The PDK used here is ASAP7 with modified .lib files: the timing, capacitance and power values were changed, while the .lef, .gds and wire RC files are unchanged. All results below are for the modified .lib, and differ from what the original PDK gives.

## src/rtl/bram_rr_port_arbiter.sv

```systemverilog
// -----------------------------------------------------------------------------
// bram_rr_port_arbiter
//
// Shares one port of the 8192x2 dual-port BRAM wrapper among NREQ requesters
// using a round-robin arbiter. Each requester has a valid/ready request
// channel and gets a one-cycle read-response strobe one clock after its read
// is granted. The arbiter drives the BRAM port pins combinationally.
//
// Optional feature (macro BRAM_ARB_CLEAR_ON_RESET_EN): after reset, a clear
// sweep writes zero to every address (one per cycle) before any request is
// accepted; BUSY is high during the sweep. Without the macro the block starts
// arbitrating straight out of reset and BUSY is tied low.
//
// Ports:
//   clk        in   clock shared with the BRAM
//   rstn       in   asynchronous active-low reset
//   req_valid  in   [NREQ]     per-requester request valid
//   req_ready  out  [NREQ]     one-hot grant (transfer on valid & ready)
//   req_we     in   [NREQ]     1 = write, 0 = read
//   req_addr   in   [NREQ*AW]  packed addresses, requester i at [i*AW +: AW]
//   req_wdata  in   [NREQ*DW]  packed write data, requester i at [i*DW +: DW]
//   rsp_valid  out  [NREQ]     one-hot read-response strobe
//   rsp_data   out  [DW]       read data, valid while rsp_valid != 0
//   busy       out             clear sweep in progress
//   mem_a/mem_d/mem_we/mem_wem/mem_ce  out  BRAM port controls
//   mem_q      in   [DW]       BRAM port read data
// -----------------------------------------------------------------------------
module bram_rr_port_arbiter #(
    parameter int NREQ = 4,
    parameter int AW   = 13,
    parameter int DW   = 2
) (
    input  logic                 clk,
    input  logic                 rstn,
    input  logic [NREQ-1:0]      req_valid,
    output logic [NREQ-1:0]      req_ready,
    input  logic [NREQ-1:0]      req_we,
    input  logic [NREQ*AW-1:0]   req_addr,
    input  logic [NREQ*DW-1:0]   req_wdata,
    output logic [NREQ-1:0]      rsp_valid,
    output logic [DW-1:0]        rsp_data,
    output logic                 busy,
    output logic [AW-1:0]        mem_a,
    output logic [DW-1:0]        mem_d,
    output logic                 mem_we,
    output logic [DW-1:0]        mem_wem,
    output logic                 mem_ce,
    input  logic [DW-1:0]        mem_q
);

    localparam int PW = $clog2(NREQ);

    // (base + off) mod NREQ, for base < NREQ and off < NREQ.
    function automatic logic [PW-1:0] wrap_idx(input logic [PW-1:0] base, input int off);
        int s;
        s = int'(base) + off;
        if (s >= NREQ) s = s - NREQ;
        return PW'(s);
    endfunction

    logic                clearing;
    logic [AW-1:0]       sweep_addr;
    logic [PW-1:0]       ptr_q;
    logic [PW-1:0]       gidx;
    logic                found;
    logic [NREQ-1:0]     grant;
    logic                xfer;
    logic                rd_xfer;
    logic [NREQ-1:0]     rsp_sel_p1;

`ifdef BRAM_ARB_CLEAR_ON_RESET_EN
    typedef enum logic {ST_CLEAR, ST_RUN} state_t;

    state_t        state_q, state_d;
    logic [AW-1:0] clr_addr_q;

    always_ff @(posedge clk or negedge rstn) begin
        if (!rstn) begin
            state_q    <= ST_CLEAR;
            clr_addr_q <= '0;
        end else begin
            state_q <= state_d;
            if (state_q == ST_CLEAR) clr_addr_q <= clr_addr_q + 1'b1;
        end
    end

    // Leave CLEAR once the last address has been written this cycle.
    always_comb begin
        state_d = state_q;
        if (state_q == ST_CLEAR && (&clr_addr_q)) state_d = ST_RUN;
    end

    assign clearing   = (state_q == ST_CLEAR);
    assign sweep_addr = clr_addr_q;
`else
    assign clearing   = 1'b0;
    assign sweep_addr = '0;
`endif

    // Round-robin scan starting at ptr_q; first valid requester wins.
    always_comb begin
        logic [PW-1:0] idx;
        idx   = '0;
        gidx  = '0;
        found = 1'b0;
        for (int k = 0; k < NREQ; k++) begin
            idx = wrap_idx(ptr_q, k);
            if (!found && req_valid[idx]) begin
                found = 1'b1;
                gidx  = idx;
            end
        end
        grant = found ? (NREQ'(1) << gidx) : '0;
    end

    assign xfer    = !clearing && found;
    assign rd_xfer = xfer && !req_we[gidx];

    always_comb begin
        req_ready = '0;
        mem_ce    = 1'b0;
        mem_a     = '0;
        mem_d     = '0;
        mem_we    = 1'b0;
        mem_wem   = '0;
        if (clearing) begin
            mem_ce  = 1'b1;
            mem_we  = 1'b1;
            mem_wem = '1;
            mem_a   = sweep_addr;
        end else if (found) begin
            req_ready = grant;
            mem_ce    = 1'b1;
            mem_a     = req_addr[gidx*AW +: AW];
            mem_d     = req_wdata[gidx*DW +: DW];
            mem_we    = req_we[gidx];
            mem_wem   = req_we[gidx] ? '1 : '0;
        end
    end

    // Stage p1: remember which requester owns the read data the BRAM returns
    // on the next cycle; the pointer moves past the winner.
    always_ff @(posedge clk or negedge rstn) begin
        if (!rstn) begin
            ptr_q      <= '0;
            rsp_sel_p1 <= '0;
        end else begin
            if (xfer) ptr_q <= wrap_idx(gidx, 1);
            rsp_sel_p1 <= rd_xfer ? grant : '0;
        end
    end

    assign rsp_valid = rsp_sel_p1;
    assign rsp_data  = mem_q;
    assign busy      = clearing;

endmodule

```

## config.mk

```make
export PLATFORM = asap7
export DESIGN_NAME = bram_rr_port_arbiter
export DESIGN_NICKNAME = d
export VERILOG_FILES = /design/src/rtl/bram_rr_port_arbiter.sv
export SDC_FILE = /design/constraint.sdc
export NUM_CORES = 1
export LEC_CHECK = 0
export BUFFER_PORTS_ARGS = -buffer_cell BUFx2_ASAP7_75t_R
export CORE_MARGIN = 1
export CORE_UTILIZATION = 46
export CORNER = TC
export CTS_CLUSTER_SIZE = 30
export DETAILED_ROUTE_END_ITERATION = 10
export PLACE_DENSITY_LB_ADDON = 0.3
export SLEW_MARGIN = 30
export SYNTH_ARGS = -nofsm -noshare
export SYNTH_HDL_FRONTEND = slang
export SYNTH_SLANG_ARGS = --single-unit
export TC_NLDM_LIB_FILES = /design/modified/asap7sc7p5t_AO_RVT_TT_nldm_211120.lib /design/modified/asap7sc7p5t_INVBUF_RVT_TT_nldm_220122.lib /design/modified/asap7sc7p5t_OA_RVT_TT_nldm_211120.lib /design/modified/asap7sc7p5t_SIMPLE_RVT_TT_nldm_211120.lib /design/modified/asap7sc7p5t_SEQ_RVT_TT_nldm_220123.lib
```

## constraint.sdc

```tcl
# times in ps, capacitances in fF
create_clock -name clk -period 990 [get_ports clk]
set_input_delay 198 -clock clk [delete_from_list [all_inputs] [get_ports clk]]
set_output_delay 198 -clock clk [all_outputs]
set_load 3 [all_outputs]
```

## asap7_excerpts/config.mk

```make
# Some lines of asap7/config.mk
# The design's config.mk overrides what is set with ?=.
export DONT_USE_CELLS          = *x1p*_ASAP7* *xp*_ASAP7*
export DONT_USE_CELLS          += SDF* ICG*
export MIN_ROUTING_LAYER       ?= M2
export MIN_CLK_ROUTING_LAYER   ?= M4
export MAX_ROUTING_LAYER       ?= M7
```

## asap7_excerpts/tech.lef

```lef
# Some lines of asap7/lef/asap7_tech_1x_201209.lef
LAYER M2
  TYPE ROUTING ;
  DIRECTION HORIZONTAL ;
  WIDTH 0.018 ;
  PITCH 0.045 0.036 ;
END M2
LAYER M3
  TYPE ROUTING ;
  DIRECTION VERTICAL ;
  PITCH 0.036 ;
  WIDTH 0.018 ;
END M3
LAYER M4
  TYPE ROUTING ;
  DIRECTION HORIZONTAL ;
  PITCH 0.048 ;
  WIDTH 0.024 ;
END M4
LAYER M5
  TYPE ROUTING ;
  DIRECTION VERTICAL ;
  PITCH 0.048 ;
  WIDTH 0.024 ;
END M5
LAYER M6
  TYPE ROUTING ;
  DIRECTION HORIZONTAL ;
  PITCH 0.064 ;
  WIDTH 0.032 ;
END M6
LAYER M7
  TYPE ROUTING ;
  DIRECTION VERTICAL ;
  PITCH 0.064 ;
  WIDTH 0.032 ;
  TYPE ROUTING ;
  DIRECTION VERTICAL ;
END M7
# Some lines of asap7/lef/asap7sc7p5t_28_R_1x_220121a.lef
SITE asap7sc7p5t
  CLASS CORE ;
  SIZE 0.054 BY 0.270 ;
END asap7sc7p5t
```

## asap7_excerpts/setRC.tcl

```tcl
# Some lines of asap7/setRC.tcl
# Resistance in kohm and capacitance in fF, per um of wire. Final timing uses extracted values instead.
set_layer_rc -layer M2 -resistance 4.62311E-02 -capacitance 1.84542E-01
set_layer_rc -layer M3 -resistance 3.63251E-02 -capacitance 1.53955E-01
set_layer_rc -layer M4 -resistance 2.03083E-02 -capacitance 1.89434E-01
set_layer_rc -layer M5 -resistance 1.93005E-02 -capacitance 1.71593E-01
set_layer_rc -layer M6 -resistance 1.18619E-02 -capacitance 1.76146E-01
set_layer_rc -layer M7 -resistance 1.25311E-02 -capacitance 1.47030E-01
set_wire_rc -signal -resistance 3.23151E-02 -capacitance 1.73323E-01
set_wire_rc -clock -resistance 5.13971E-02 -capacitance 1.44549E-01
```

## asap7_excerpts/modified/cells.lib

```liberty
/* modified .lib: these are not the original PDK's values */
/* An excerpt, not the whole library; the values are the modified ones that the flow read. It holds,
   for a selection of cell families, the type with the most total area after synthesis (run 1). It
   also covers part of the worst setup path after synthesis (run 1). Some of that path's arcs have
   their delay table, with only the index points near the path's slews and loads. Where several
   tables fit an arc's edges, the slowest sets its delay; tables that set no delay on this path are
   left out. The other tables are samples, cut to their first index points. All files have the units
   and conditions of the first. Everything else is left out. */
/* /design/modified/asap7sc7p5t_AO_RVT_TT_nldm_211120.lib (modified) */
library (asap7sc7p5t_AO_RVT_TT_nldm_211120) {
  delay_model : table_lookup;
  capacitive_load_unit (1,ff);
  leakage_power_unit : "1pW";
  time_unit : "1ps";
  voltage_unit : "1V";
  nom_voltage : 0.7;
  lu_table_template (delay_template_7x7_x1) {
    variable_1 : input_net_transition;
    variable_2 : total_output_net_capacitance;
  }
  power_lut_template (power_template_7x7_x1) {
    variable_1 : input_transition_time;
    variable_2 : total_output_net_capacitance;
  }
  cell (AO21x1_ASAP7_75t_R) {
    area : 0.08748;
    leakage_power () {
      value : 127.4;
    }
    pin (Y) {
      direction : output;
      function : "(A1 * A2) + (B)";
      internal_power () {
        related_pin : "B";
        when : "(!A1 * !A2)";
        rise_power (power_template_7x7_x1) {
          index_1 ("5, 10");
          index_2 ("0.72, 1.44, 2.88");
          values ( \
            "0.104104, 0.10828, 0.111698", \
            "0.0998194, 0.103759, 0.107303" \
          );
        }
      }
    }
    pin (A1) {
      direction : input;
      capacitance : 0.411459;
      rise_capacitance : 0.411459;
      fall_capacitance : 0.405134;
    }
    pin (A2) {
      direction : input;
      capacitance : 0.421815;
      rise_capacitance : 0.421815;
      fall_capacitance : 0.421511;
    }
    pin (B) {
      direction : input;
      capacitance : 0.422345;
      rise_capacitance : 0.417737;
      fall_capacitance : 0.422345;
    }
  }
  cell (AO22x1_ASAP7_75t_R) {
    area : 0.13122;
    pin (Y) {
      direction : output;
      function : "(A1 * A2) + (B1 * B2)";
      timing () {
        related_pin : "B1";
        timing_sense : positive_unate;
        timing_type : combinational;
        when : "(!A1 * A2 * B2)";
        cell_rise (delay_template_7x7_x1) {
          index_1 ("5, 10, 20, 40");
          index_2 ("0.72, 1.44");
          values ( \
            "30.2778, 35.6351", \
            "31.9362, 37.2701", \
            "35.2114, 40.541", \
            "40.7013, 46.1562" \
          );
        }
      }
    }
    pin (A1) {
      direction : input;
      capacitance : 0.276232;
      rise_capacitance : 0.276232;
      fall_capacitance : 0.275825;
    }
    pin (A2) {
      direction : input;
      capacitance : 0.302346;
      rise_capacitance : 0.299152;
      fall_capacitance : 0.302346;
    }
    pin (B1) {
      direction : input;
      capacitance : 0.29373;
      rise_capacitance : 0.29373;
      fall_capacitance : 0.289776;
    }
    pin (B2) {
      direction : input;
      capacitance : 0.313347;
      rise_capacitance : 0.313347;
      fall_capacitance : 0.313197;
    }
  }
}
/* /design/modified/asap7sc7p5t_INVBUF_RVT_TT_nldm_220122.lib (modified) */
library (asap7sc7p5t_INVBUF_RVT_TT_nldm_211120) {
  lu_table_template (delay_template_7x7_x1) {
    variable_1 : input_net_transition;
    variable_2 : total_output_net_capacitance;
  }
  cell (BUFx2_ASAP7_75t_R) {
    area : 0.0729;
    leakage_power () {
      value : 125.512;
    }
    pin (Y) {
      direction : output;
      function : "A";
      timing () {
        related_pin : "A";
        timing_sense : positive_unate;
        timing_type : combinational;
        cell_rise (delay_template_7x7_x1) {
          index_1 ("10, 20, 40");
          index_2 ("2.88, 5.76, 11.52");
          values ( \
            "25.5568, 32.638, 45.8717", \
            "29.3422, 36.2654, 49.4959", \
            "35.696, 42.6913, 55.9784" \
          );
        }
      }
    }
    pin (A) {
      direction : input;
      capacitance : 0.454137;
      rise_capacitance : 0.454137;
      fall_capacitance : 0.454095;
    }
  }
  cell (INVx1_ASAP7_75t_R) {
    area : 0.04374;
    leakage_power () {
      value : 26.091;
    }
    pin (Y) {
      direction : output;
      function : "!A";
      timing () {
        related_pin : "A";
        timing_sense : negative_unate;
        timing_type : combinational;
        cell_rise (delay_template_7x7_x1) {
          index_1 ("5, 10");
          index_2 ("0.72, 1.44");
          values ( \
            "9.73908, 13.8762", \
            "12.2661, 16.3784" \
          );
        }
      }
    }
    pin (A) {
      direction : input;
      capacitance : 0.43395;
      rise_capacitance : 0.43395;
      fall_capacitance : 0.433753;
    }
  }
}
/* /design/modified/asap7sc7p5t_OA_RVT_TT_nldm_211120.lib (modified) */
library (asap7sc7p5t_OA_RVT_TT_nldm_211120) {
  lu_table_template (delay_template_7x7_x1) {
    variable_1 : input_net_transition;
    variable_2 : total_output_net_capacitance;
  }
  cell (OA211x2_ASAP7_75t_R) {
    area : 0.11664;
    leakage_power () {
      value : 80.8075;
    }
    pin (Y) {
      direction : output;
      function : "(A1 * B * C) + (A2 * B * C)";
      timing () {
        related_pin : "A1";
        timing_sense : positive_unate;
        timing_type : combinational;
        cell_rise (delay_template_7x7_x1) {
          index_1 ("5, 10, 20");
          index_2 ("1.44, 2.88");
          values ( \
            "21.8813, 25.3636", \
            "23.0533, 26.54", \
            "25.6276, 29.1017" \
          );
        }
      }
    }
    pin (A1) {
      direction : input;
      capacitance : 0.380712;
      rise_capacitance : 0.376836;
      fall_capacitance : 0.380712;
    }
    pin (A2) {
      direction : input;
      capacitance : 0.403188;
      rise_capacitance : 0.402988;
      fall_capacitance : 0.403188;
    }
    pin (B) {
      direction : input;
      capacitance : 0.307173;
      rise_capacitance : 0.307173;
      fall_capacitance : 0.302288;
    }
    pin (C) {
      direction : input;
      capacitance : 0.315474;
      rise_capacitance : 0.315474;
      fall_capacitance : 0.308768;
    }
  }
}
/* /design/modified/asap7sc7p5t_SIMPLE_RVT_TT_nldm_211120.lib (modified) */
library (asap7sc7p5t_SIMPLE_RVT_TT_nldm_211120) {
  lu_table_template (delay_template_7x7_x1) {
    variable_1 : input_net_transition;
    variable_2 : total_output_net_capacitance;
  }
  power_lut_template (power_template_7x7_x1) {
    variable_1 : input_transition_time;
    variable_2 : total_output_net_capacitance;
  }
  cell (AND4x1_ASAP7_75t_R) {
    area : 0.10206;
    leakage_power () {
      value : 85.6789;
    }
    pin (Y) {
      direction : output;
      function : "(A * B * C * D)";
      timing () {
        related_pin : "A";
        timing_sense : positive_unate;
        timing_type : combinational;
        cell_rise (delay_template_7x7_x1) {
          index_1 ("5, 10, 20");
          index_2 ("0.72, 1.44");
          values ( \
            "26.4162, 30.5538", \
            "27.5484, 31.7214", \
            "30.1695, 34.3027" \
          );
        }
      }
      internal_power () {
        related_pin : "D";
        rise_power (power_template_7x7_x1) {
          index_1 ("5, 10");
          index_2 ("0.72, 1.44, 2.88");
          values ( \
            "0.119544, 0.123777, 0.129307", \
            "0.115768, 0.119882, 0.12532" \
          );
        }
      }
    }
    pin (A) {
      direction : input;
      capacitance : 0.404342;
      rise_capacitance : 0.403555;
      fall_capacitance : 0.404342;
    }
    pin (B) {
      direction : input;
      capacitance : 0.375714;
      rise_capacitance : 0.375714;
      fall_capacitance : 0.367995;
    }
    pin (C) {
      direction : input;
      capacitance : 0.373527;
      rise_capacitance : 0.373527;
      fall_capacitance : 0.364541;
    }
    pin (D) {
      direction : input;
      capacitance : 0.38609;
      rise_capacitance : 0.38609;
      fall_capacitance : 0.377265;
    }
  }
  cell (NAND2x1_ASAP7_75t_R) {
    area : 0.08748;
    leakage_power () {
      value : 46.5301;
    }
    pin (Y) {
      direction : output;
      function : "(!A) + (!B)";
    }
    pin (A) {
      direction : input;
      capacitance : 0.861459;
      rise_capacitance : 0.861459;
      fall_capacitance : 0.829955;
    }
    pin (B) {
      direction : input;
      capacitance : 0.861588;
      rise_capacitance : 0.860293;
      fall_capacitance : 0.861588;
    }
  }
  cell (NAND3x1_ASAP7_75t_R) {
    area : 0.16038;
    pin (Y) {
      direction : output;
      function : "(!A) + (!B) + (!C)";
      timing () {
        related_pin : "A";
        timing_sense : negative_unate;
        timing_type : combinational;
        cell_rise (delay_template_7x7_x1) {
          index_1 ("20, 40");
          index_2 ("1.44, 2.88, 5.76");
          values ( \
            "18.2221, 24.1629, 36.0254", \
            "24.3114, 31.588, 43.3351" \
          );
        }
      }
    }
    pin (A) {
      direction : input;
      capacitance : 1.12541;
      rise_capacitance : 1.12447;
      fall_capacitance : 1.12541;
    }
    pin (B) {
      direction : input;
      capacitance : 1.09649;
      rise_capacitance : 1.09649;
      fall_capacitance : 1.05024;
    }
    pin (C) {
      direction : input;
      capacitance : 1.05096;
      rise_capacitance : 1.05096;
      fall_capacitance : 1.00034;
    }
  }
  cell (NOR2x1_ASAP7_75t_R) {
    area : 0.08748;
    leakage_power () {
      value : 67.2915;
    }
    pin (Y) {
      direction : output;
      function : "(!A * !B)";
      timing () {
        related_pin : "A";
        timing_sense : negative_unate;
        timing_type : combinational;
        cell_rise (delay_template_7x7_x1) {
          index_1 ("5, 10, 20");
          index_2 ("0.72, 1.44");
          values ( \
            "8.07165, 10.5117", \
            "9.37932, 11.8386", \
            "11.4555, 14.1921" \
          );
        }
      }
    }
    pin (A) {
      direction : input;
      capacitance : 0.921251;
      rise_capacitance : 0.886644;
      fall_capacitance : 0.921251;
    }
    pin (B) {
      direction : input;
      capacitance : 0.935806;
      rise_capacitance : 0.935806;
      fall_capacitance : 0.933533;
    }
  }
  cell (OR2x2_ASAP7_75t_R) {
    area : 0.08748;
    pin (Y) {
      direction : output;
      function : "(A) + (B)";
      timing () {
        related_pin : "A";
        timing_sense : positive_unate;
        timing_type : combinational;
        cell_fall (delay_template_7x7_x1) {
          index_1 ("5, 10");
          index_2 ("1.44, 2.88, 5.76");
          values ( \
            "23.9906, 27.5273, 33.3738", \
            "25.4065, 28.9327, 34.7935" \
          );
        }
      }
    }
    pin (A) {
      direction : input;
      capacitance : 0.450978;
      rise_capacitance : 0.440958;
      fall_capacitance : 0.450978;
    }
    pin (B) {
      direction : input;
      capacitance : 0.46348;
      rise_capacitance : 0.46348;
      fall_capacitance : 0.462408;
    }
  }
  cell (OR3x1_ASAP7_75t_R) {
    area : 0.08748;
    leakage_power () {
      value : 67.1748;
    }
    pin (Y) {
      direction : output;
      function : "(A) + (B) + (C)";
    }
    pin (A) {
      direction : input;
      capacitance : 0.526443;
      rise_capacitance : 0.526443;
      fall_capacitance : 0.524577;
    }
    pin (B) {
      direction : input;
      capacitance : 0.492225;
      rise_capacitance : 0.482151;
      fall_capacitance : 0.492225;
    }
    pin (C) {
      direction : input;
      capacitance : 0.49248;
      rise_capacitance : 0.481466;
      fall_capacitance : 0.49248;
    }
  }
  cell (TIEHIx1_ASAP7_75t_R) {
    area : 0.04374;
    leakage_power () {
      value : 0.47349;
    }
    pin (H) {
      direction : output;
      function : "1";
    }
  }
}
/* /design/modified/asap7sc7p5t_SEQ_RVT_TT_nldm_220123.lib (modified) */
library (asap7sc7p5t_SEQ_RVT_TT_nldm_220123) {
  lu_table_template (delay_template_7x7) {
    variable_1 : input_net_transition;
    variable_2 : total_output_net_capacitance;
  }
  power_lut_template (passive_power_template_7x1) {
    variable_1 : input_transition_time;
  }
  cell (DFFASRHQNx1_ASAP7_75t_R) {
    area : 0.37908;
    leakage_power () {
      value : 302.983;
    }
    pin (QN) {
      direction : output;
      function : "IQN";
      timing () {
        related_pin : "CLK";
        timing_sense : non_unate;
        timing_type : rising_edge;
        cell_rise (delay_template_7x7) {
          index_1 ("5, 10, 20");
          index_2 ("0.72, 1.44");
          values ( \
            "43.5931, 48.0017", \
            "45.0591, 49.4663", \
            "47.9112, 52.3331" \
          );
        }
      }
    }
    pin (CLK) {
      direction : input;
      capacitance : 0.379577;
      rise_capacitance : 0.379577;
      fall_capacitance : 0.378099;
      internal_power () {
        when : "(!D * !RESETN * !SETN * !QN)";
        rise_power (passive_power_template_7x1) {
          index_1 ("5, 10, 20");
          values ( \
            "0.299056, 0.295801, 0.290335" \
          );
        }
      }
    }
    pin (D) {
      direction : input;
      capacitance : 0.460577;
      rise_capacitance : 0.460577;
      fall_capacitance : 0.458179;
    }
    pin (RESETN) {
      direction : input;
      capacitance : 0.606628;
      rise_capacitance : 0.606628;
      fall_capacitance : 0.604606;
    }
    pin (SETN) {
      direction : input;
      capacitance : 0.885149;
      rise_capacitance : 0.883337;
      fall_capacitance : 0.885149;
    }
    ff (IQN,IQNN) {
      clear : "!SETN";
      clocked_on : "CLK";
      next_state : "!D";
      preset : "!RESETN";
    }
  }
}
```

The following results are with the modified .lib, not the original.
# ---- Word level (Yosys, flattened, before mapping)
# Index checks and enable logic that the tools add are counted.
dict set report word_totals {
  register_bits 6
  latch_bits 0
  mem_bits_rw 0
  rom_bits 0
  input_bits 72
  out_inout_bits 30
  wordCells 65
  n_memories 0
}
dict set report classes {
  n_addsub 9
  mul 1
  n_div 0
  order_cmp 10
  eq_ne 0
  n_shift 3
  n_mux 32
  bitwise 0
  reduce_logical 8
}
# op n
set ops {}
lappend ops {{$shiftx 52x7->13} 1}
lappend ops {{$mux 2} 12}
lappend ops {{$lt 2x3->1 const B} 5}
lappend ops {{$mux 13} 1}
lappend ops {{$ge 3x3->1 const B} 4}
lappend ops {{$mux 4} 3}
lappend ops {{$mux 1} 11}
lappend ops {{$bmux 1 s2} 5}
lappend ops {{$sub 2x1->2 const B} 5}
lappend ops {{$shiftx 8x4->2} 1}
lappend ops {{$add 2x1->3 const B} 2}
lappend ops {{$add 2x2->3 const B} 2}
lappend ops {{$mul 2x4->6 const B} 1}
lappend ops {{$logic_and 1x1->1} 4}
lappend ops {{$logic_not 1->1} 4}
lappend ops {{$shl 1x2->4 const A} 1}
lappend ops {{$ge 2x3->1 const B} 1}

# ---- Longest topological paths before layout
# Gate-level depths: netlist (run 1).
dict set report logic_depth {
  ltp_word 19
  depth_mapped 9
}

# ---- Least setup slack after synthesis (run 1)
# Ideal clock, no wire load.
dict set report synth_timing {
  kind {input to output}
  startpoint {input port req_valid[3]}
  endpoint {output port mem_wem[0]}
  t_arrival_ps 443.6
  required_time_ps 792.0
  slack_ps 348.4
  path_stages 8
  cell_sequence {OR2x2 -> AO21x2 -> NAND3x1 -> BUFx2 -> AO21x1 -> AO22x1 -> BUFx2 -> BUFx2}
}
dict set report synth_between {
  elab_chain_cells 16
  elab_cells_between_ends 26
  classes_between {mux (20); reduce/logical (6)}
}
# item line_no
set synth_lines {}
lappend synth_lines {{start, declared} 35} ;# input logic [NREQ-1:0] req_valid,
lappend synth_lines {{$bmux 1 s2} 108} ;# if (!found && req_valid[idx]) begin
lappend synth_lines {{$mux 1 (not written as such)} 108}
lappend synth_lines {{$mux 1} 108}
lappend synth_lines {{$logic_not 1->1} 108}
lappend synth_lines {{$logic_and 1x1->1} 108}
lappend synth_lines {{$mux 1} 108}
lappend synth_lines {{$logic_not 1->1} 108}
lappend synth_lines {{$logic_and 1x1->1} 108}
lappend synth_lines {{$mux 1} 108}
lappend synth_lines {{$logic_not 1->1} 108}
lappend synth_lines {{$logic_and 1x1->1} 108}
lappend synth_lines {{$mux 2} 108}
lappend synth_lines {{$bmux 1 s2} 137} ;# mem_wem = req_we[gidx] ? '1 : '0;
lappend synth_lines {{$mux 1 (not written as such)} 137}
lappend synth_lines {{$mux 2} 137}
lappend synth_lines {{$mux 2 (*)} 131} ;# end else if (found) begin
lappend synth_lines {{end, declared} 46} ;# output logic [DW-1:0] mem_wem,
# Mark *: on every way between the ends. The rest lies on a longest branch, timed or not. The select of a mux whose other input is x is not followed.

# ---- Worst setup path in the final report (run 1)
dict set report layout_timing {
  startpoint {input port req_valid[2]}
  endpoint {output port mem_wem[1]}
}
# Same word-level chain as after synthesis.

# ---- The excerpt's cells in the synthesized netlist (run 1)
# cell n area_um2
set synth_cells_by_type {}
lappend synth_cells_by_type {AND4x1 32 3.266}
lappend synth_cells_by_type {AO21x1 34 2.974}
lappend synth_cells_by_type {DFFASRHQNx1 6 2.274}
lappend synth_cells_by_type {BUFx2 29 2.114}
lappend synth_cells_by_type {AO22x1 16 2.100}
lappend synth_cells_by_type {INVx1 12 0.525}
lappend synth_cells_by_type {NOR2x1 4 0.350}
lappend synth_cells_by_type {OR3x1 4 0.350}
lappend synth_cells_by_type {NAND2x1 2 0.175}
lappend synth_cells_by_type {NAND3x1 1 0.160}
lappend synth_cells_by_type {OA211x2 1 0.117}
lappend synth_cells_by_type {OR2x2 1 0.087}
lappend synth_cells_by_type {TIEHIx1 1 0.044}
lappend synth_cells_by_type {{types not in the excerpt (9)} 25 2.391}
lappend synth_cells_by_type {total 168 16.927}

# ---- Worst setup path after synthesis (run 1), arc by arc
# Ideal clock, no wire load.
dict set report synth_path_start {
  kind {input to output}
  input_arrival_ps 198.0
}
# cell pins edges input_transition_ps fanout load_cap_fF cell_delay_ps
set synth_path_arcs {}
lappend synth_path_arcs {OR2x2 A->Y fall->fall 0.0 1 0.42 20.1}
lappend synth_path_arcs {AO21x2 A2->Y fall->fall 8.1 7 3.59 43.3}
lappend synth_path_arcs {NAND3x1 A->Y fall->rise 27.3 3 1.93 22.6}
lappend synth_path_arcs {BUFx2 A->Y rise->rise 35.5 10 4.22 37.5}
lappend synth_path_arcs {AO21x1 A2->Y rise->rise 26.3 1 0.29 30.4}
lappend synth_path_arcs {AO22x1 B1->Y rise->rise 11.7 1 0.45 30.5}
lappend synth_path_arcs {BUFx2 A->Y rise->rise 15.7 3 3.91 30.2}
lappend synth_path_arcs {BUFx2 A->Y rise->rise 24.3 1 3.00 31.0}
dict set report synth_path_end {
  t_arrival_ps 443.6
  required_time_ps 792.0
  slack_ps 348.4
}

The following results are with the modified .lib, not the original.
==> results of run 1 <==
-- worst max-delay path, stage by stage --
cell	delay [ps]
BUFx2	21
INVx1	12
OR3x1	84
NAND3x1	66
BUFx6f	40
BUFx6f	29
AO21x1	31
AO22x1	39
BUFx2	33
-- layout make-up --
| type | count | share of cell area, % |
|---|---|---|
| clock buffer | 3 | 0.968 |
| multi-input combinational | 106 | 47.0 |
| tie | 7 | 1.35 |
| sequential | 6 | 10.1 |
| inverter | 12 | 2.32 |
| timing repair buffer | 99 | 32.6 |
| tap | 44 | 5.68 |
-- logic make-up (layout without fill, tap and decap cells) --
| group | after synthesis | in the layout | share of synthesized area (%) |
|---|---|---|---|
| AOI/OAI and AO/OA | 54 | 54 | 32.6 |
| and+or+nand+nor | 52 | 52 | 30.1 |
| DFF | 6 | 6 | 13.4 |
| other | 2 | 7 | 0.517 |
| buffers and inverters | 54 | 114 | 23.3 |
-- layer usage --
metal	part of all wire, %	GRT usage (%)	wire, um	vias to the layer above
M5	11	5.95	50	0
M4	14	5.54	65	59
M3	42	14.6	196	134
M7	0	0	0	-
M1	-	-	-	717
M6	0	0	0	0
M2	33	17.4	154	804
-- state kept, by name, indices dropped and copies added, names as in the netlist --
register	cells
ptr_q	2
rsp_valid	4
-- report_power, final --
group	total, W	switching (W)	leakage (nW)	internal (W)
combinational	0.0000920	0.0000410	13.8	0.0000510
sequential	0.0000120	0.00000219	1.01	0.00000984
clock	0.00000629	0.00000224	0.188	0.00000406
total	0.000110	0.0000455	15.0	0.0000649
-- metrics by stage --
stage	util, %	cell area [um^2]
final	63.5	22.6
after global routing	63.5	22.6
after CTS	62.7	22.3
after detailed placement	62.0	22.1
after global placement	62.0	22.1
after floorplan	-	17.1
-- layout by cell type (no fill, tap or decap) --
| cell type | instances |
|---|---|
| BUFx2 | 99 |
| AO21x1 | 34 |
| INVx1 | 12 |
| NAND2x1 | 2 |
| OR3x1 | 4 |
| AND4x1 | 32 |
| NOR2x1 | 4 |
| AND2x2 | 3 |
| OA21x2 | 1 |
| OA211x2 | 1 |
| BUFx3 | 1 |
| TIEHIx1 | 6 |
| OR2x2 | 1 |
| OAI21x1 | 1 |
| BUFx6f | 2 |
| DFFASRHQNx1 | 6 |
| AND3x1 | 4 |
| AO21x2 | 1 |
| NAND3x1 | 1 |
| AO22x1 | 16 |
| TIELOx1 | 1 |
| OR4x1 | 1 |
-- synth_stat cells, drive strengths merged --
cell	count	area, um^2
NOR2	4	0.350
AND2	3	0.262
AO22	16	2.10
OR2	1	0.0875
DFFASRHQN	6	2.27
OR3	4	0.350
AND4	32	3.27
BUF	42	3.43
OA21	1	0.102
INV	12	0.525
NAND2	2	0.175
NAND3	1	0.160
AO21	35	3.08
OA211	1	0.117
AND3	4	0.350
TIEHI	1	0.0437
OAI21	1	0.117
OR4	1	0.102
TIELO	1	0.0437
-- path summary, 6_finish.rpt --
check                               end  slack [ps]
setup / recovery             mem_wem[1]         228
min in group asynchronous  rsp_valid[3]         156
max in group asynchronous  rsp_valid[1]         821
hold reg to reg                ptr_q[0]          82
setup reg to reg               ptr_q[0]         679
hold / removal                 ptr_q[0]          82
==> reports/results.txt, run 1 <==
Cell count of the worst reg-to-reg path: 5
Horizontal die dimension: 8.07 um
PostCTS Resize Cnt: 0
Setup_tns: 0 ps
Remaining global-route overflow: 0
Placeable core area: 35.6 um^2
Max-slew violations: 0
Mapped cell area: 16.9 um^2
Reported max-cap violation count: 0
Via density per instance: 6.19
Via count of the first global-routing pass: 1640
Worst slew margin relative to its limit: 47.7%
Largest net degree at the start of global routing: 40
Clock tree from TritonCTS: built
Placement row count: 22
H-Tree Level Count: 1
Fin worst setup slack: 228 ps
Via count: 1714
Clock sink count: 6
Hold path cells: 2
Worst hold start: ptr_q[0]
WL per Instance: 1.69 um
Violation count after the first detailed-route iteration: 10
DIE HEIGHT: 8.07 um
Sequential Area: 2.27 um^2
Type of the worst setup path: primary input to output pin
Flip-flop and latch count after synthesis: 6
Ratio of cells with drive above 1 in the final layout: 46.8%
Detailed-router iteration count before antenna repair: 3
Post-route DRC violation count: 0
Post-place setup slack: 194 ps
RR Startpoint: ptr_q[1]
Setup crit start: req_valid[2]
First-pass GRT wire length: 738 um
Kind of start point of the critical path: primary input
Clock latency at the later pin of the worst-skew pair: 41 ps
Total area of multi-input combinational cells: 10.6 um^2
ANT cells: 0
Power per standard cell area: 4880 nW/um^2
Routed wire length: 467 um
Final worst hold slack: 81.5 ps
Number of port buffers: 96
# setup viols final: 0
Initial core utilization: 47.5%
Slew @ Worst Pin: 167 ps
Final critical delay including setup and external delays: 762 ps
Seq/Total Area, Yosys: 13.4%
Req. time, crit path: 792 ps
Estimated wirelength of the detail-placed design: 368 um
Clock root buffer: BUFx2
Clock skew after layout: 2.38 ps
Cell Count, Final, Fillers Out: 277
Area growth, synth to finish: 33.5%
Highest ir drop seen on vdd: 0.971 mV
Cts-stage hold buffer count: 0
Placed Cells: 272
Count of yosys warnings during synthesis: 1
Cell count after synthesis: 168
Number of buffers inserted during clock tree synthesis: 3
Sum of internal, switching and leakage power: 0.000110 W
Final period utilization: 77.0%
I/O pin cnt: 102
Number of library cell types mapped by synthesis: 22
Final hold vios: 0
Clock tree buffer depth: 2
Clock Pin Slew Worst Setup and Hold Paths: 14 ps
Average footprint of a synthesized cell: 0.101 um^2
Routability-driven placement congestion ratio: 0.518
Worst EP arrival: 564 ps
Top achievable clock speed: 1310 MHz
Overall Global Routing Usage: 8.71%
Endpoint kind of the worst setup timing path: output pin
Number of fill cells: 223
Leakage power total: 15.0 nW
Final nets: 307
Path category of the worst min-delay check: flop to flop
Number of antenna-violating nets in the routed design: 0
Result of the run: completed
Setup repair bufs after CTS: 0
Floorplan die area: 65.1 um^2
Highest fanout seen on the critical path: 34
Setup repair after global routing missed its margin: false
Note: power is estimated with default switching activity, not from simulation.
==> run 2: changes to the inputs <==
- CORE_UTILIZATION: 46 -> 38
- clock period: 990 -> 680 ps (I/O delays scaled with it)
The following results are with the modified .lib, not the original.
==> run 2 against run 1 <==
Against the previous run: register-to-register slack worse by 300 ps; worst setup slack worse by 130 ps; via count is 3.2% higher; sequential share of layout area hardly changed; routed wire length grew 7.5%; power rose by 44%; die area is 16% higher; non-clock buffer count grew 1; critical endpoint is now mem_a[3].
==> reports/results.txt, run 2 (synthesis gave the netlist of run 1 again) <==
Result of the run: completed
Remaining global-route overflow: 0 (unchanged)
Gr busiest metal: M2
H-Tree Level Count: 1 (unchanged)
Placeable core area: 43.0 um^2 (+21%)
Setup repair after global routing missed its margin: false
Leakage power total: 15.0 nW (about the same)
Initial core utilization: 39.3% (-8.2 points)
PostCTS Resize Cnt: 0 (unchanged)
M4 track demand over resource: 4.27% (-1.3 points)
Number of antenna-violating nets in the routed design: 0 (unchanged)
Most common cell after layout, fill and taps aside: BUFx2
Clock root buffer: BUFx2
DIE HEIGHT: 8.67 um (+7.5%)
Reported max-cap violation count: 0 (unchanged)
Switching Fraction: 41.7% (+0.51 points)
Post-route DRC violation count: 0 (unchanged)
Worst slew margin relative to its limit: 65.3% (+18 points)
Power per standard cell area: 7010 nW/um^2 (+44%)
Detailed-router iteration count before antenna repair: 3 (unchanged)
Hold path cells: 2 (unchanged)
Setup_tns: 0 ps (unchanged)
Final critical delay including setup and external delays: 582 ps
Endpoint of the most critical register-to-register path: rsp_valid[0]
Req. time, crit path: 544 ps (-248 ps)
Slowest stage delay, CP: 58 ps (-26 ps)
Critical-path top delay cell: BUFx3
Cts-stage hold buffer count: 0 (unchanged)
ANT cells: 0 (unchanged)
Final hold vios: 0 (unchanged)
Cell Count, Final, Fillers Out: 282 (+1.8%)
Kind of start point of the critical path: primary input
Overall Global Routing Usage: 8.15% (-0.56 points)
Estimated wirelength of the detail-placed design: 397 um (+7.7%)
Setup repair bufs after CTS: 0 (unchanged)
Clock tree buffer depth: 2 (unchanged)
Area growth, synth to finish: 34.0%
CP bufs+invs: 3 (-2)
Ordered list of cells on the worst path: BUFx2, OR2x2, AO21x2, NAND3x1, BUFx3, AO21x1, AO22x1, BUFx2
Worst reg2reg setup slack: 376 ps (-303 ps)
Number of flip-flops under the largest register name: 4 (unchanged)
Final nets: 308 (+0.33%)
Sum of internal, switching and leakage power: 0.000159 W (+44%)
Routability-driven placement congestion ratio: 0.547 (+5.7%)
Horizontal die dimension: 8.67 um (+7.5%)
Most frequent cells in the layout: BUFx2 (99), AO21x1 (34), AND4x1 (32)
M2 WL: 168 um (+9.1%)
Routed wire length: 502 um (+7.5%)
Routed wl M3: 211 um (+7.7%)
Path category of the worst min-delay check: flop to flop
Crit path depth: 8 (-1)
M3 track demand over resource: 15.0% (+0.35 points)
Cell type group with the largest total delay on the critical path: buffers and inverters
Critical path capture point: mem_a[3]
Highest ir drop seen on vdd: 0.926 mV (-4.7%)
Final period utilization: 85.5%
# setup viols final: 0 (unchanged)
Cell count of the worst reg-to-reg path: 5 (unchanged)
Via density per instance: 6.27 (+1.3%)
First-pass GRT wire length: 796 um (+7.9%)
Largest net degree at the start of global routing: 34 (-15%)
Clock sink count: 6 (unchanged)
Floorplan die area: 75.2 um^2 (+16%)
Clock tree from TritonCTS: built
Worst EP arrival: 446 ps (-119 ps)
Clock Pin Slew Worst Setup and Hold Paths: 13 ps (about the same)
Max-slew violations: 0 (unchanged)
WL per Instance: 1.78 um (+5.6%)
Part of the power in registers: 11.0% (about the same)
Ratio of cells with drive above 1 in the final layout: 47.0% (+0.23 points)
Switching power of the nets: 0.0000664 W (+46%)
Number of port buffers: 96 (unchanged)
Power share of the combinational group: 83.3% (about the same)
Type of the worst setup path: primary input to output pin
Violation count after the first detailed-route iteration: 24 (+14)
Endpoint kind of the worst setup timing path: output pin
Clock latency at the later pin of the worst-skew pair: 40 ps (about the same)
Highest fanout seen on the critical path: 21 (-38%)
Via count: 1768 (+3.2%)
Pint: 0.0000927 W (+43%)
Setup crit start: req_valid[3]
Via count of the first global-routing pass: 1908 (+16%)
Placement row count: 24 (+9.1%)
Top cell by count, worst path: BUFx2
I/O pin cnt: 102 (unchanged)
Placed Cells: 279 (+2.6%)
Clock skew after layout: 1.62 ps (-0.760 ps)
RR Startpoint: ptr_q[1]
Top achievable clock speed: 1720 MHz
Slew @ Worst Pin: 111 ps (-56.1 ps)
Number of buffers inserted during clock tree synthesis: 3 (unchanged)
Clock network fraction of total power: 5.6% (about the same)
Number of fill cells: 277 (+24%)
M2 track demand over resource: 15.6% (-1.8 points)
Routed length on M4: 65 um (unchanged)
==> run 2: cell type report <==
| type | count | area [um^2] | share of cell area, % |
|---|---|---|---|
| multi-input combinational | 106 | 10.6 | 46.8 |
| tap | 48 | 1.40 | 6.17 |
| sequential | 6 | 2.27 | 10.0 |
| inverter | 12 | 0.525 | 2.31 |
| tie | 7 | 0.306 | 1.35 |
| clock buffer | 3 | 0.219 | 0.964 |
| timing repair buffer | 100 | 7.35 | 32.4 |
==> run 2: how the worst min path moves through the flow <==
stage / start / to / slack (ps)
3_5_place_dp: ptr_q[0] / ptr_q[0] / 81
3_3_place_gp: ptr_q[0] / ptr_q[0] / 82
6_report: ptr_q[0] / ptr_q[0] / 82
5_1_grt: ptr_q[0] / ptr_q[0] / 86
2_1_floorplan: ptr_q[0] / ptr_q[0] / 76
4_1_cts: ptr_q[0] / ptr_q[0] / 81
==> run 2: worst reg2reg max path, stage by stage, from the launching register on <==
cell and delay [ps]:
DFFASRHQNx1 70, OR2x2 35, AO21x2 38, NAND3x1 55, BUFx3 59, AND3x1 32
==> run 2: power groups by stage <==
| stage | combinational [W] | clock (W) | sequential, W |
|---|---|---|---|
| floorplan | 0.000130 | 0 | 0.0000159 |
| global placement | 0.000133 | 0 | 0.0000177 |
| detailed placement | 0.000133 | 0 | 0.0000177 |
| CTS | 0.000133 | 0.00000907 | 0.0000175 |
| global route | 0.000139 | 0.00000951 | 0.0000178 |
| finish | 0.000133 | 0.00000898 | 0.0000175 |
==> run 2: metrics by stage <==
stage          util [%]  hold slack [ps]  setup slack, ps  cell area (um^2)
5_1_grt            52.7             86.3             81.8              22.7
3_3_place_gp       52.2             82.2              103              22.5
4_1_cts            52.7             81.4             98.4              22.7
3_5_place_dp       52.2             80.9             98.0              22.5
6_report           52.7             81.9             98.4              22.7
2_1_floorplan         -             75.9              162              17.1
==> run 2: metal layers <==
layer  vias up  share of wire (%)
M2         855                 33
M4          57                 13
M6           0                  0
M1         719                  -
M5           0                 11
M7           -                  0
M3         137                 42
==> run 3: changes to the inputs <==
- CORE_UTILIZATION: 38 -> 42
- clock period: 680 -> 580 ps (I/O delays scaled with it)
The following results are with the modified .lib, not the original.
==> run 3 against run 2 <==
Against the previous run: clock power is 20% higher; worst hold slack worse by 6.5 ps; utilization is 5.4 points higher; non-clock buffer count is 2 higher; sequential power is 18% higher; clock-buffer cell count stayed put; critical endpoint is now mem_we; largest cell class unchanged; highest routed layer unchanged.
==> reports/results.txt, run 3 (synthesis gave the netlist of run 1 again) <==
CP bufs+invs: 3 (unchanged)
Setup repair bufs after CTS: 0 (unchanged)
Number of fill cells: 257 (-7.2%)
Power share of the combinational group: 83.4% (about the same)
Estimated wirelength of the detail-placed design: 392 um (-1.2%)
Kind of start point of the critical path: primary input
Slew @ Worst Pin: 84.8 ps (-26.4 ps)
Number of buffers inserted during clock tree synthesis: 3 (unchanged)
Clock sink count: 6 (unchanged)
Pint: 0.000110 W (+19%)
Final critical delay including setup and external delays: 520 ps
Critical-path top delay cell: AO21x2
Clock Pin Slew Worst Setup and Hold Paths: 14 ps (about the same)
Remaining global-route overflow: 0 (unchanged)
Top achievable clock speed: 1920 MHz
Sum of internal, switching and leakage power: 0.000188 W (+18%)
Req. time, crit path: 464 ps (-80 ps)
Detailed-router iteration count before antenna repair: 2 (-1)
Routability-driven placement congestion ratio: 0.515 (-6.0%)
Clock network fraction of total power: 5.7% (about the same)
Ratio of cells with drive above 1 in the final layout: 47.5% (+0.45 points)
Switching Fraction: 41.4% (-0.29 points)
Top cell by count, worst path: BUFx2
Slowest stage delay, CP: 57 ps (about the same)
Final hold vios: 0 (unchanged)
Clock latency at the later pin of the worst-skew pair: 40 ps (about the same)
Most frequent cells in the layout: BUFx2 (99), AO21x1 (34), AND4x1 (32)
# setup viols final: 0 (unchanged)
Via count: 1800 (+1.8%)
DIE HEIGHT: 8.35 um (-3.8%)
Setup repair after global routing missed its margin: false
Switching power of the nets: 0.0000780 W (+18%)
Max-slew violations: 0 (unchanged)
RR Startpoint: ptr_q[1]
Cts-stage hold buffer count: 0 (unchanged)
Overall Global Routing Usage: 8.50% (+0.35 points)
Clock tree from TritonCTS: built
M2 WL: 152 um (-9.5%)
Area growth, synth to finish: 34.7%
Clock root buffer: BUFx2
Initial core utilization: 43.1% (+3.8 points)
Setup_tns: 0 ps (unchanged)
Cell type group with the largest total delay on the critical path: compound AO/OA/AOI/OAI gates
Result of the run: completed
Final period utilization: 89.7%
Reported max-cap violation count: 0 (unchanged)
Routed length on M4: 76 um (+17%)
Ordered list of cells on the worst path: BUFx2, OR2x2, AO21x2, NAND3x1, BUFx3, AO21x1, AO22x1, BUFx2
Highest ir drop seen on vdd: 2.51 mV (+170%)
Final nets: 310 (+0.65%)
Cell count of the worst reg-to-reg path: 6 (+1)
Worst reg2reg setup slack: 292 ps (-84 ps)
Number of port buffers: 96 (unchanged)
Type of the worst setup path: primary input to output pin
Via count of the first global-routing pass: 1855 (-2.8%)
Endpoint kind of the worst setup timing path: output pin
Clock tree buffer depth: 2 (unchanged)
Power per standard cell area: 8260 nW/um^2 (+18%)
Endpoint of the most critical register-to-register path: ptr_q[1]
Placement row count: 23 (-4.2%)
Part of the power in registers: 10.9% (about the same)
Path category of the worst min-delay check: primary input to async pin
Total area of multi-input combinational cells: 10.6 um^2 (unchanged)
ANT cells: 0 (unchanged)
Leakage power total: 15.2 nW (+1.3%)
I/O pin cnt: 102 (unchanged)
Highest fanout seen on the critical path: 21 (unchanged)
Violation count after the first detailed-route iteration: 19 (-21%)
First-pass GRT wire length: 770 um (-3.3%)
Routed wl M3: 211 um (unchanged)
Largest net degree at the start of global routing: 24 (-29%)
Routed wire length: 483 um (-3.8%)
H-Tree Level Count: 1 (unchanged)
Post-route DRC violation count: 0 (unchanged)
PostCTS Resize Cnt: 0 (unchanged)
Number of flip-flops under the largest register name: 4 (unchanged)
Worst EP arrival: 404 ps (-41 ps)
Most common cell after layout, fill and taps aside: BUFx2
Floorplan die area: 69.7 um^2 (-7.4%)
Clock skew after layout: 1.10 ps (-0.523 ps)
Via density per instance: 6.38 (+1.8%)
Sequential Area: 2.27 um^2 (unchanged)
Worst slew margin relative to its limit: 73.5% (+8.2 points)
Number of antenna-violating nets in the routed design: 0 (unchanged)
Horizontal die dimension: 8.35 um (-3.8%)
WL per Instance: 1.71 um (-3.8%)
Placeable core area: 39.2 um^2 (-8.8%)
run 3: worst reg2reg max path: stages, from the launching register on:
cell	delay, ps
DFFASRHQNx1	70
OR2x2	35
AO21x2	57
NAND3x1	26
BUFx3	40
AND2x2	29
OR3x1	16
run 3: per-stage QoR:
| step | hold WS (ps) | std cells | util (%) | area (um^2) | setup slack, ps |
|---|---|---|---|---|---|
| after floorplan | 75.9 | 173 | - | 17.1 | 102 |
| after global placement | 79.4 | 279 | 57.6 | 22.6 | 64.6 |
| after detailed placement | 80.3 | 279 | 57.6 | 22.6 | 59.8 |
| after CTS | 76.4 | 282 | 58.1 | 22.8 | 59.6 |
| after global routing | 75.5 | 282 | 58.1 | 22.8 | 46.3 |
| final | 75.3 | 282 | 58.1 | 22.8 | 59.6 |
run 3: power groups by stage:
stage	registers [W]	clock network [W]	logic, W
floorplan	0.0000186	0	0.000152
global placement	0.0000207	0	0.000157
detailed placement	0.0000207	0	0.000157
CTS	0.0000205	0.0000107	0.000158
global route	0.0000209	0.0000113	0.000163
finish	0.0000206	0.0000108	0.000157
run 3: cell type report:
| cell class | instances | area share, % |
|---|---|---|
| Timing Repair Buffer | 102 | 33.0 |
| Sequential cell | 6 | 9.97 |
| Tap cell | 46 | 5.88 |
| Clock buffer | 3 | 0.959 |
| Inverter | 12 | 2.30 |
| Tie cell | 7 | 1.34 |
| Multi-Input combinational cell | 106 | 46.5 |
run 3: worst max path at each step:
stage                       startpoint         end  slack, ps  depth (start not counted)
after floorplan           req_valid[3]  mem_wem[0]        102                          8
after global placement    req_valid[3]  mem_wem[0]         65                          8
after detailed placement  req_valid[3]      mem_we         60                          8
after CTS                 req_valid[3]      mem_we         60                          8
after global routing      req_valid[3]      mem_we         46                          8
final                     req_valid[3]      mem_we         60                          8
run 3: metal layers:
metal | GRT usage [%] | part of all wire [%]
M4 | 5.99 | 16
M7 | 0 | 0
M6 | 0 | 0
M3 | 15.8 | 44
M2 | 15.7 | 31
M5 | 4.57 | 8.7
